## config.mk

```make
export PLATFORM = asap7
export DESIGN_NAME = multi_one_pulser
export DESIGN_NICKNAME = d
export VERILOG_FILES = /design/src/rtl/multi_one_pulser.sv
export SDC_FILE = /design/constraint.sdc
export NUM_CORES = 1
export LEC_CHECK = 0
export BUFFER_PORTS_ARGS = -buffer_cell BUFx2_ASAP7_75t_R
export CORE_UTILIZATION = 45
export CORNER = BC
export DETAILED_ROUTE_END_ITERATION = 10
export GPL_TIMING_DRIVEN = 0
export PLACE_DENSITY_LB_ADDON = 0.3
export SKIP_CTS_REPAIR_TIMING = 1
export SLEW_MARGIN = 20
export SYNTH_ARGS = -nofsm -noshare
export SYNTH_HDL_FRONTEND = slang
export SYNTH_SLANG_ARGS = --single-unit
export TNS_END_PERCENT = 10
```

## constraint.sdc

```tcl
# times in ps, capacitances in fF
create_clock -name clk -period 290 [get_ports clk]
set_input_delay 14.5 -clock clk [delete_from_list [all_inputs] [get_ports clk]]
set_output_delay 14.5 -clock clk [all_outputs]
set_load 5 [all_outputs]
```

## src/rtl/multi_one_pulser.sv

```systemverilog
// Per-channel push-button synchroniser, debouncer and one-shot/auto-repeat pulser.
// Press pulse and level rise DB_CYCLES+1 edges after clkPB is first sampled high; no backpressure.
module multi_one_pulser #(
  parameter int NUM_CH      = 4,
  parameter int DB_CYCLES   = 16,
  parameter int HOLD_CYCLES = 1000,
  parameter int RPT_CYCLES  = 250
) (
  input  logic              clk,
  input  logic              rst,
  input  logic [NUM_CH-1:0] clkPB,
  input  logic [NUM_CH-1:0] rptEn,
  output logic [NUM_CH-1:0] clkEn,
  output logic [NUM_CH-1:0] level
);

  localparam int DBW    = $clog2(DB_CYCLES + 1);
  localparam int HC_MAX = (HOLD_CYCLES > RPT_CYCLES) ? HOLD_CYCLES : RPT_CYCLES;
  localparam int HCW    = $clog2(HC_MAX);

  localparam logic [DBW-1:0] DB_TC   = DBW'(DB_CYCLES - 1);
  localparam logic [HCW-1:0] HOLD_TC = HCW'(HOLD_CYCLES - 1);
  localparam logic [HCW-1:0] RPT_TC  = HCW'(RPT_CYCLES - 1);

  typedef enum logic [1:0] {IDLE, HOLD, REPEAT, RELEASE} state_t;

  for (genvar i = 0; i < NUM_CH; i++) begin : g_ch
    logic           s1_q, s1_d;
    logic           s2_q, s2_d;
    logic [DBW-1:0] dbc_q, dbc_d;
    logic           level_q, level_d;
    logic [HCW-1:0] hc_q, hc_d;
    logic           pulse_q, pulse_d;
    state_t         state_q, state_d;
    logic           rise, fall;

    always_comb begin
      s1_d    = clkPB[i];
      s2_d    = s1_q;
      level_d = level_q;
      dbc_d   = dbc_q;
      if (s2_q == level_q) begin
        dbc_d = '0;
      end else if (dbc_q == DB_TC) begin
        level_d = ~level_q;
        dbc_d   = '0;
      end else begin
        dbc_d = dbc_q + DBW'(1);
      end
    end

    // Edge events are taken from the debouncer's next state so the press
    // pulse registers on the same edge as the level rise.
    assign rise = level_d & ~level_q;
    assign fall = ~level_d & level_q;

    always_ff @(posedge clk or posedge rst) begin
      if (rst) begin
        s1_q    <= 1'b0;
        s2_q    <= 1'b0;
        dbc_q   <= '0;
        level_q <= 1'b0;
        hc_q    <= '0;
        pulse_q <= 1'b0;
        state_q <= IDLE;
      end else begin
        s1_q    <= s1_d;
        s2_q    <= s2_d;
        dbc_q   <= dbc_d;
        level_q <= level_d;
        hc_q    <= hc_d;
        pulse_q <= pulse_d;
        state_q <= state_d;
      end
    end

    // Release beats repeat-disable, which beats a due repeat pulse.
    always_comb begin
      state_d = state_q;
      case (state_q)
        IDLE:    if (rise) state_d = rptEn[i] ? HOLD : RELEASE;
        HOLD: begin
          if (fall)                 state_d = IDLE;
          else if (!rptEn[i])       state_d = RELEASE;
          else if (hc_q == HOLD_TC) state_d = REPEAT;
        end
        REPEAT: begin
          if (fall)           state_d = IDLE;
          else if (!rptEn[i]) state_d = RELEASE;
        end
        RELEASE: if (fall) state_d = IDLE;
        default: state_d = IDLE;
      endcase
    end

    always_comb begin
      pulse_d = 1'b0;
      hc_d    = hc_q;
      case (state_q)
        IDLE: begin
          if (rise) begin
            pulse_d = 1'b1;
            hc_d    = '0;
          end
        end
        HOLD: begin
          if (!fall && rptEn[i]) begin
            if (hc_q == HOLD_TC) begin
              pulse_d = 1'b1;
              hc_d    = '0;
            end else begin
              hc_d = hc_q + HCW'(1);
            end
          end
        end
        REPEAT: begin
          if (!fall && rptEn[i]) begin
            if (hc_q == RPT_TC) begin
              pulse_d = 1'b1;
              hc_d    = '0;
            end else begin
              hc_d = hc_q + HCW'(1);
            end
          end
        end
        default: begin
          pulse_d = 1'b0;
          hc_d    = hc_q;
        end
      endcase
    end

    assign clkEn[i] = pulse_q;
    assign level[i] = level_q;
  end

endmodule

```

==> metrics, run 1 <==
min Tclk post-route between 200 and 250 ps; synth warn 1; largest net degree at the start of global routing 36; WP data required about 330 ps; Row Count 47; Total GRT Usage 0.0713; clk_skew around 2.8 ps; Yosys cell types 34; core area 163 um^2; post-synthesis adder-cell area fraction 0.00524; Routed WL 1290 um; main combinational cell family by area after synthesis simple AND/OR/NAND/NOR gates; gp weighted congestion 0.510; Pins Over Slew Limit 0; Clk Latency, worst-skew pair roughly 48 ps; Fin. Hold Viols 0; RSZ-0062 raised after global routing false; crit path kind flop to flop; clock root cell BUFx4; xor/xnor share of the synthesized area 0.0235; die height about 15 um; First DRT Iteration DRCs roughly 170; Max-Cap Viols 0; Mapped Area 75.1 um^2; FF+latch count, synth between 80 and 90; Power Dens Cells 10200 mW/mm^2; slowest CP cell DFFASRHQNx1; DR WL M3 679 um; worst-path cell chain OR4x1 -> OR4x1 -> AND4x1 -> BUFx3 -> OA21x2 -> AO221x1; Post-Layout Inst Area 86.5 um^2; Detailed Routing Iterations Pass 1 4; wire length on M2 between 400 and 500 um; Synth Area per Inst ~0.14 um^2; IO buf count 17; vias 5484; Slew HR 0.658; Buf+Inv Stages, Crit Path 1; die area ~220 um^2; Syn Inst Count around 550; CTS max path bufs 2; Worst-path clk slew about 19 ps; CP Data Arrival Time between 200 and 300 ps; H-tree Lvls 3; worst slew pin tran around 110 ps; sequential area share after synthesis 0.424; share of cells above drive strength 1 0.283; final net count between 600 and 700; Worst Setup End Kind flop; antenna cells 0; most frequent cells in the layout DFFASRHQNx1 (84), TIEHIx1 (84), INVx1 (74), BUFx2 (63), NOR2x1 (51); IO Count 18; final period utilization 0.824; Multi-input gate area about 37 um^2; total CTS buffers 9; status completed; Static Leakage approximately 44 nW; maximum vdd drop 0.00295 V; CP max FO 10; via/cell ratio roughly 7; die width ~15 um; CP dominant cell by count OR4x1; Top Family by Delay on Critical Path simple AND/OR/NAND/NOR gates; Peak Freq 4180 MHz; FF+latch area roughly 32 um^2; clock sink count 84; setup total negative slack 0 ps; synth-to-layout area growth 15.1%; type of origin of the critical path flop; DRT antenna net count 0; Congestion Overflow GR 0; post-synthesis simple-gate area fraction 0.275; DP Area around 83 um^2; Hold Crit Class input port to flop; peak per-stage delay on the critical path between 50 and 60 ps; first-pass GRT wire length approximately 2200 um; DPL Wire Length 917 um; vias in the first global route 4955; Avg WL per Cell 1.65 um; Compound-Gate Fraction of Synth Area 0.192; Starting Density 0.461; Residual DRC 0; Hold Slack ~2.4 ps; CTS tree done; # setup viols final 0; total power draw approximately 0.00088 W; WL M4 82 um; fillcell total approximately 830
logic make-up after synthesis:
kind of cell               count (synthesis)
and+or+nand+nor                          222
AOI/OAI and AO/OA                        121
buffers and inverters                    107
DFF                                       84
xor gates and xnor gates                  11
adders and majority gates                  3
other                                      1
area by class of cell:
cell class / count / share of cell area
plain buffers: 32 / 0.0314
clock buffers: 11 / 0.0135
clock inverters: 4 / 0.00354
inverters: 75 / 0.0381
multi-input cells: 357 / 0.431
flip-flops and latches: 84 / 0.368
well taps: 94 / 0.0317
tie cells: 84 / 0.0425
repair buffers: 42 / 0.0405
worst reg2reg max path, stage by stage (launching register included):
cell and delay [ps]:
DFFASRHQNx1 57, OR4x1 45, OR4x1 42, AND4x1 22
BUFx3 27, OA21x2 21, AO221x1 22
cell usage after synthesis:
master	count	area [um^2]
DFFASRHQNx1	84	31.8
INVx1	75	3.28
NOR2x1	51	4.46
AND2x2	31	2.71
OR3x1	29	2.54
AND3x1	23	2.01
OR4x1	23	2.35
AO221x1	22	3.21
BUFx2	22	1.60
OA211x2	22	2.57
NAND2x1	21	1.84
OA21x2	21	2.14
AO21x1	17	1.49
OR5x1	14	1.63
OR2x2	13	1.14
OAI21x1	11	1.28
XOR2x2	11	1.76
AND4x1	9	0.919
AOI21x1	8	0.933
AO32x1	7	0.816
BUFx3	6	0.525
AO22x1	4	0.525
BUFx6f	4	0.583
OAI22x1	4	0.583
AND5x1	3	0.350
MAJx2	3	0.394
NOR3x1	3	0.481
AO221x2	2	0.321
AND3x2	1	0.102
AOI211x1	1	0.175
AOI22x1	1	0.146
NAND3x1	1	0.160
OA31x2	1	0.219
TIEHIx1	1	0.0437
routing by layer:
metal / GRT usage / vias to the layer above / part of all wire
M7: 0 / - / 0
M6: 0 / 0 / 0
M5: 0.0239 / 0 / 0.026
M4: 0.0140 / 24 / 0.063
M3: 0.147 / 246 / 0.53
M2: 0.163 / 3094 / 0.38
M1: - / 2120 / -
where the power goes:
part / total, W / internal [W] / switching, W
combinational: 0.000206 / 0.000101 / 0.000104
sequential: 0.000419 / 0.000361 / 0.0000585
clock: 0.000253 / 0.000102 / 0.000152
path summary, 6_finish.rpt:
check                      cells past startpoint                  to        startpoint  slack [ps]
hold reg to reg                                1        g_ch[0].s2_q      g_ch[0].s1_q          32
hold / removal                                 4  g_ch[2].state_q[1]          rptEn[2]           2
max in group asynchronous                      5     g_ch[3].hc_q[1]               rst         211
setup reg to reg                               6     g_ch[2].hc_q[4]  g_ch[2].dbc_q[0]          51
min in group asynchronous                      4        g_ch[2].s1_q               rst          13
setup / recovery                               6     g_ch[2].hc_q[4]  g_ch[2].dbc_q[0]          51
through the flow:
step	std cells	util	setup WS, ps
final	783	0.530	50.9
after global placement	743	0.507	56.7
after global routing	783	0.530	44.8
after detailed placement	745	0.511	57.3
after floorplan	632	-	71.7
after CTS	760	0.520	53.3
state kept, by name, summed over array words and instances (netlist names):
signal	cells
g_ch.s2_q	4
g_ch.level_q	4
g_ch.hc_q	40
g_ch.state_q	8
g_ch.dbc_q	20
g_ch.pulse_q	4
g_ch.s1_q	4
Power figures use the tool's default switching activity.
==> run 2: changes to the inputs <==
--- a/config.mk
+++ b/config.mk
@@ -5,6 +5,7 @@
 export SDC_FILE = /design/constraint.sdc
 export NUM_CORES = 1
 export LEC_CHECK = 0
+export ABC_AREA = 1
 export BUFFER_PORTS_ARGS = -buffer_cell BUFx2_ASAP7_75t_R
 export CORE_UTILIZATION = 45
 export CORNER = BC
==> constraint.sdc (replaced) <==
# times in ps, capacitances in fF
create_clock -name clk -period 230 [get_ports clk]
set_input_delay 11.5 -clock clk [delete_from_list [all_inputs] [get_ports clk]]
set_output_delay 11.5 -clock clk [all_outputs]
set_load 5 [all_outputs]
==> metrics, run 2 <==
Row Count 50 (+6.4%); type of origin of the critical path flop; crit path kind flop to flop; FF+latch count, synth 84 (unchanged); Total GRT Usage 0.0664 (-0.00493); CP max FO 10 (unchanged); Mapped Area 85.2 um^2 (+13%); Yosys cell types 30 (-12%); total CTS buffers 9 (unchanged); peak per-stage delay on the critical path 55 ps (about the same); die height 15.8 um (+5.6%); Yosys top cell area share 0.374 (-0.0502); WP data required 265 ps (-69 ps); antenna cells 0 (unchanged); die area 248 um^2 (+12%); share of cells above drive strength 1 0.218 (-0.0646); worst-path cell chain NOR2x2 -> NAND3x1 -> NOR3x1 -> INVx2 -> OAI21x1 -> INVx4 -> BUFx12f -> NAND2x2 -> OAI21x1; biggest regs g_ch.hc_q: 40 flops, g_ch.dbc_q: 20 flops, g_ch.state_q: 8 flops; largest net degree at the start of global routing 31 (-14%); Routed WL 1270 um (-1.8%); commonest non-fill, non-tap cell in the layout NAND2x1; clock root cell BUFx4; Worst Reg2Reg Path Length in Cells 9 (+3); Clock Power Share 0.172 (-0.116); Pins Over Slew Limit 0 (unchanged); Area contributors post-synth DFFASRHQNx1 (37%), NAND2x1 (11%), NOR2x1 (10%), OAI21x1 (6.3%), AOI21x1 (6.0%); first-pass GRT wire length 2230 um (+3.0%); setup total negative slack 0 ps (unchanged); sequential power share 0.301 (-0.176); Static Leakage 50.5 nW (+15%); core area 185 um^2 (+14%); Internal 0.00107 W (+90%); Detailed Routing Iterations Pass 1 4 (unchanged); WP depth 9 (+3); Starting Density 0.460 (about the same); IO Count 18 (unchanged); Slew HR 0.698 (+0.0392); CP dominant cell by count OAI21x1; combinational power share 0.527 (+0.293); via/cell ratio 5.85 (-16%); Worst Setup End Kind flop; RSZ-0062 raised after global routing false; vias 5355 (-2.4%); Syn Inst Count 665 (+21%); wire length on M2 523 um (+5.2%); status completed; final period utilization 0.961 (+0.137); slowest CP cell DFFASRHQNx1; Avg WL per Cell 1.39 um (-16%); maximum vdd drop 0.00597 V (+100%); die width 15.8 um (+5.6%); most frequent cells in the layout NAND2x1 (110), INVx1 (105), NOR2x1 (97), DFFASRHQNx1 (84), TIEHIx1 (84); Power Dens Cells 21100 mW/mm^2 (+110%); Primary FF master, synth DFFASRHQNx1; most common cell in the netlist NAND2x1; Residual DRC 0 (unchanged); dpl ws 5.22 ps (-52.1 ps); CTS max path bufs 2 (unchanged); CP Data Arrival Time 256 ps (-27 ps); Sw Pwr 0.000993 W (+220%); H-tree Lvls 3 (unchanged); Synth Area per Inst 0.128 um^2 (-6.4%); largest area contributor in the netlist DFFASRHQNx1; Largest register FFs 40 (unchanged); clock sink count 84 (unchanged); Hold Crit Class input port to async pin; Peak Freq 4520 MHz (+8.1%); vias in the first global route 5211 (+5.2%); DRT antenna net count 0 (unchanged); min Tclk post-route 221 ps (-18.0 ps); synth warn 1 (unchanged); WL M4 51 um (-38%); Top Metal Used M5; Clk Latency, worst-skew pair 48 ps (about the same); DPL Wire Length 985 um (+7.4%); Max-Cap Viols 0 (unchanged); most frequent cells after synthesis NAND2x1 (110), INVx1 (106), NOR2x1 (97), DFFASRHQNx1 (84), OAI21x1 (46); CTS tree done; IO buf count 17 (unchanged); final net count 820 (+18%); Top reg by flops g_ch.hc_q; synth-to-layout area growth 15.0%; # setup viols final 0 (unchanged); worst slew pin tran 96.8 ps (-12.5 ps); asr flop ratio synth 1.00 (unchanged); Fin. Hold Viols 0 (unchanged); sw frac 0.481 (+0.122); post-route setup slack 8.87 ps (-42.0 ps); Buf+Inv Stages, Crit Path 3 (+2); clk_skew 3.73 ps (+0.900 ps); gp weighted congestion 0.527 (+3.4%); Top Family by Delay on Critical Path simple AND/OR/NAND/NOR gates; DR WL M3 667 um (-1.8%); Congestion Overflow GR 0 (unchanged); sequential area share after synthesis 0.374 (-0.0502); Worst-path clk slew 20 ps (about the same); First DRT Iteration DRCs 97 (-42%)
## run 2: cell count changes after synthesis, moves of 22 or more
cell,previous run,this run
NAND2x1,21,110
OAI21x1,11,46
AO221x1,22,0
AOI21x1,8,44
OR3x1,29,1
OA211x2,22,0
NOR2x1,51,97
INVx1,75,106
## run 2: worst min-delay path, stage by stage
cell	delay, ps
BUFx2	10
BUFx2	12
BUFx2	13
INVx2	33
## run 2: final timing paths
kind	from	endpoint	slack, ps
min in group clk	rptEn[1]	g_ch[1].state_q[1]	7
worst min-delay path	rst	g_ch[1].dbc_q[4]	3
worst max-delay path	g_ch[0].dbc_q[2]	g_ch[0].hc_q[5]	9
worst min register to register	g_ch[1].s1_q	g_ch[1].s2_q	30
max in group asynchronous	rst	g_ch[0].state_q[0]	141
worst max register to register	g_ch[0].dbc_q[2]	g_ch[0].hc_q[5]	9
## run 2: cell families after synthesis
logic type	after synthesis	share of synthesized area
buffers and inverters	137	0.0840
other	1	0.000513
AO/OA/AOI/OAI	127	0.165
XOR/XNOR	17	0.0320
AND/OR/NAND/NOR	299	0.345
flip-flops	84	0.374
## run 2: layer usage
| layer | up-vias | GRT usage |
|---|---|---|
| M3 | 119 | 0.139 |
| M7 | - | 0 |
| M4 | 24 | 0.0137 |
| M5 | 0 | 0.0201 |
| M6 | 0 | 0 |
| M1 | 2243 | - |
| M2 | 2969 | 0.150 |
## run 2: metrics by stage
step | cells | util | cell area [um^2] | total power (W) | hold WS, ps
2_1_floorplan | 748 | - | 88.9 | 0.00158 | 1.53
3_3_place_gp | 865 | 0.502 | 93.0 | 0.00166 | 12.6
3_5_place_dp | 867 | 0.506 | 93.7 | 0.00168 | 12.6
4_1_cts | 883 | 0.515 | 95.4 | 0.00204 | -42.9
5_1_grt | 915 | 0.529 | 98.0 | 0.00215 | 2.42
6_report | 915 | 0.529 | 98.0 | 0.00207 | 3.13
## run 2: cell type report
type | count | area (um^2)
tie | 84 | 3.67
clock buffer | 11 | 1.33
buffer | 17 | 1.57
inverter | 120 | 5.60
multi-input combinational | 443 | 46.2
sequential | 84 | 31.8
fill | 994 | 87.2
tap | 100 | 2.92
clock inverter | 5 | 0.394
timing repair buffer | 51 | 4.48
## run 2: power by group through the flow
| stage | sequential, W | clock [W] | combinational [W] |
|---|---|---|---|
| detailed placement | 0.000635 | 0 | 0.00105 |
| global route | 0.000630 | 0.000378 | 0.00114 |
| CTS | 0.000623 | 0.000362 | 0.00105 |
| global placement | 0.000634 | 0 | 0.00103 |
| floorplan | 0.000625 | 0 | 0.000960 |
| finish | 0.000622 | 0.000355 | 0.00109 |
==> run 3: changes to the inputs <==
--- a/config.mk
+++ b/config.mk
@@ -5,7 +5,6 @@
 export SDC_FILE = /design/constraint.sdc
 export NUM_CORES = 1
 export LEC_CHECK = 0
-export ABC_AREA = 1
 export BUFFER_PORTS_ARGS = -buffer_cell BUFx2_ASAP7_75t_R
 export CORE_UTILIZATION = 45
 export CORNER = BC
==> metrics, run 3 (synthesis results as in run 1) <==
IO buf count 17 (unchanged); Total GRT Usage 0.0713 (+0.00493); IO Count 18 (unchanged); worst-path cell chain OR4x2 -> OAI21x1 -> AND4x1 -> BUFx4f -> OA21x2 -> AO221x1; First DRT Iteration DRCs 188 (+94%); antenna cells 0 (unchanged); DPL Wire Length 917 um (-6.9%); status completed; die area 223 um^2 (-10%); CTS max path bufs 2 (unchanged); Avg WL per Cell 1.64 um (+18%); Fin. Hold Viols 0 (unchanged); crit path kind flop to flop; most frequent cells in the layout DFFASRHQNx1 (84), TIEHIx1 (84), INVx1 (74), BUFx2 (65), NOR2x1 (51); synth-to-layout area growth 17.1%; clk_skew 2.89 ps (-0.844 ps); R2R Setup Slk 3 ps (-6 ps); slowest CP cell DFFASRHQNx1; WP data required 264 ps (about the same); share of cells above drive strength 1 0.307 (+0.0884); clock root cell BUFx4; via/cell ratio 6.93 (+18%); die height 14.9 um (-5.3%); largest net degree at the start of global routing 36 (+16%); CP Data Arrival Time 261 ps (+5 ps); first-pass GRT wire length 2160 um (-2.9%); Residual DRC 0 (unchanged); type of origin of the critical path flop; final net count 710 (-13%); Static Leakage 46.0 nW (-8.9%); Top reg by flops g_ch.hc_q; Largest register FFs 40 (unchanged); die width 14.9 um (-5.3%); vias 5533 (+3.3%); RSZ-0062 raised after global routing true; Power Dens Cells 12700 mW/mm^2 (-40%); clock sink count 84 (unchanged); Worst Setup End Kind flop; biggest regs g_ch.hc_q: 40 flops, g_ch.dbc_q: 20 flops, g_ch.state_q: 8 flops; gp weighted congestion 0.510 (-3.2%); vias in the first global route 4955 (-4.9%); Pins Over Slew Limit 0 (unchanged); total power draw 0.00112 W (-46%); Congestion Overflow GR 0 (unchanged); peak per-stage delay on the critical path 51 ps (-4 ps); worst slew pin tran 109 ps (+12.0 ps); total CTS buffers 9 (unchanged); Hold Crit Class input port to flop; Clk Latency, worst-skew pair 48 ps (about the same); maximum vdd drop 0.00373 V (-38%); Detailed Routing Iterations Pass 1 3 (-1); CP max FO 10 (unchanged); Hold Slack 3.60 ps (+0.462 ps); fillcell total 816 (-18%); DRT antenna net count 0 (unchanged); min Tclk post-route 227 ps (+5.56 ps); Worst-path clk slew 19 ps (about the same); final period utilization 0.986 (+0.0242); core area 163 um^2 (-12%); Max-Cap Viols 0 (unchanged); Top Family by Delay on Critical Path simple AND/OR/NAND/NOR gates; Row Count 47 (-6.0%); CTS tree done; Slew HR 0.660 (-0.0376); Starting Density 0.461 (about the same); Peak Freq 4410 MHz (-2.5%); # setup viols final 0 (unchanged); H-tree Lvls 3 (unchanged); Buf+Inv Stages, Crit Path 1 (-2); Routed WL 1310 um (+3.2%)
-- run 3: cell types whose count changed in the layout (fill, tap and decap cells not counted), moves of 12 or more --
| cell | change |
|---|---|
| AO221x1 | +22 |
| AOI21x1 | -36 |
| BUFx2 | +12 |
| INVx1 | -31 |
| NAND2x1 | -89 |
| NAND2x2 | -16 |
| NAND3x1 | -19 |
| NOR2x1 | -46 |
| OA211x2 | +22 |
| OAI21x1 | -35 |
| OR3x1 | +25 |
| OR4x1 | +17 |
| OR5x1 | +14 |
-- run 3: final timing paths --
check | depth (start not counted) | endpoint | from
max in group asynchronous | 5 | g_ch[3].hc_q[1] | rst
worst min-delay path | 4 | g_ch[0].state_q[1] | rptEn[0]
worst max-delay path | 6 | g_ch[2].hc_q[4] | g_ch[2].dbc_q[1]
worst max register to register | 6 | g_ch[2].hc_q[4] | g_ch[2].dbc_q[1]
min in group asynchronous | 4 | g_ch[2].s1_q | rst
worst min register to register | 1 | g_ch[0].s2_q | g_ch[0].s1_q
-- run 3: layer usage --
metal,track usage,wire (um),up-vias
M7,0,0,-
M6,0,0,0
M5,0.0239,35,0
M4,0.0140,83,28
M3,0.147,686,251
M2,0.163,504,3104
M1,-,-,2150
-- run 3: report_power, final --
| part | internal [W] | switching [W] |
|---|---|---|
| clock network | 0.000128 | 0.000192 |
| logic | 0.000137 | 0.000137 |
| registers | 0.000455 | 0.0000707 |
-- run 3: cell type report --
class	count	area (um^2)	area share
multi-input cells	357	37.3	0.425
flip-flops and latches	84	31.8	0.362
repair buffers	57	4.78	0.0544
tie cells	84	3.67	0.0418
inverters	75	3.30	0.0375
plain buffers	32	2.80	0.0318
well taps	94	2.74	0.0312
clock buffers	11	1.17	0.0133
clock inverters	4	0.306	0.00348
-- run 3: stage by stage --
step / worst slack, ps / util / TNS [ps] / cell area (um^2) / std cells
after floorplan: 11.7 / - / 0 / 78.8 / 632
final: 3.31 / 0.539 / 0 / 87.9 / 798
after detailed placement: -2.72 / 0.511 / -9.04 / 83.3 / 745
after global placement: -3.27 / 0.507 / -6.18 / 82.7 / 743
after CTS: -6.68 / 0.520 / -47.1 / 84.8 / 760
after global routing: -0.920 / 0.539 / -2.12 / 87.9 / 798
-- run 3: tightest hold or removal path, cell delays in order --
cell	delay (ps)
BUFx2	10
BUFx2	14
NAND2x1	7
OA211x2	22
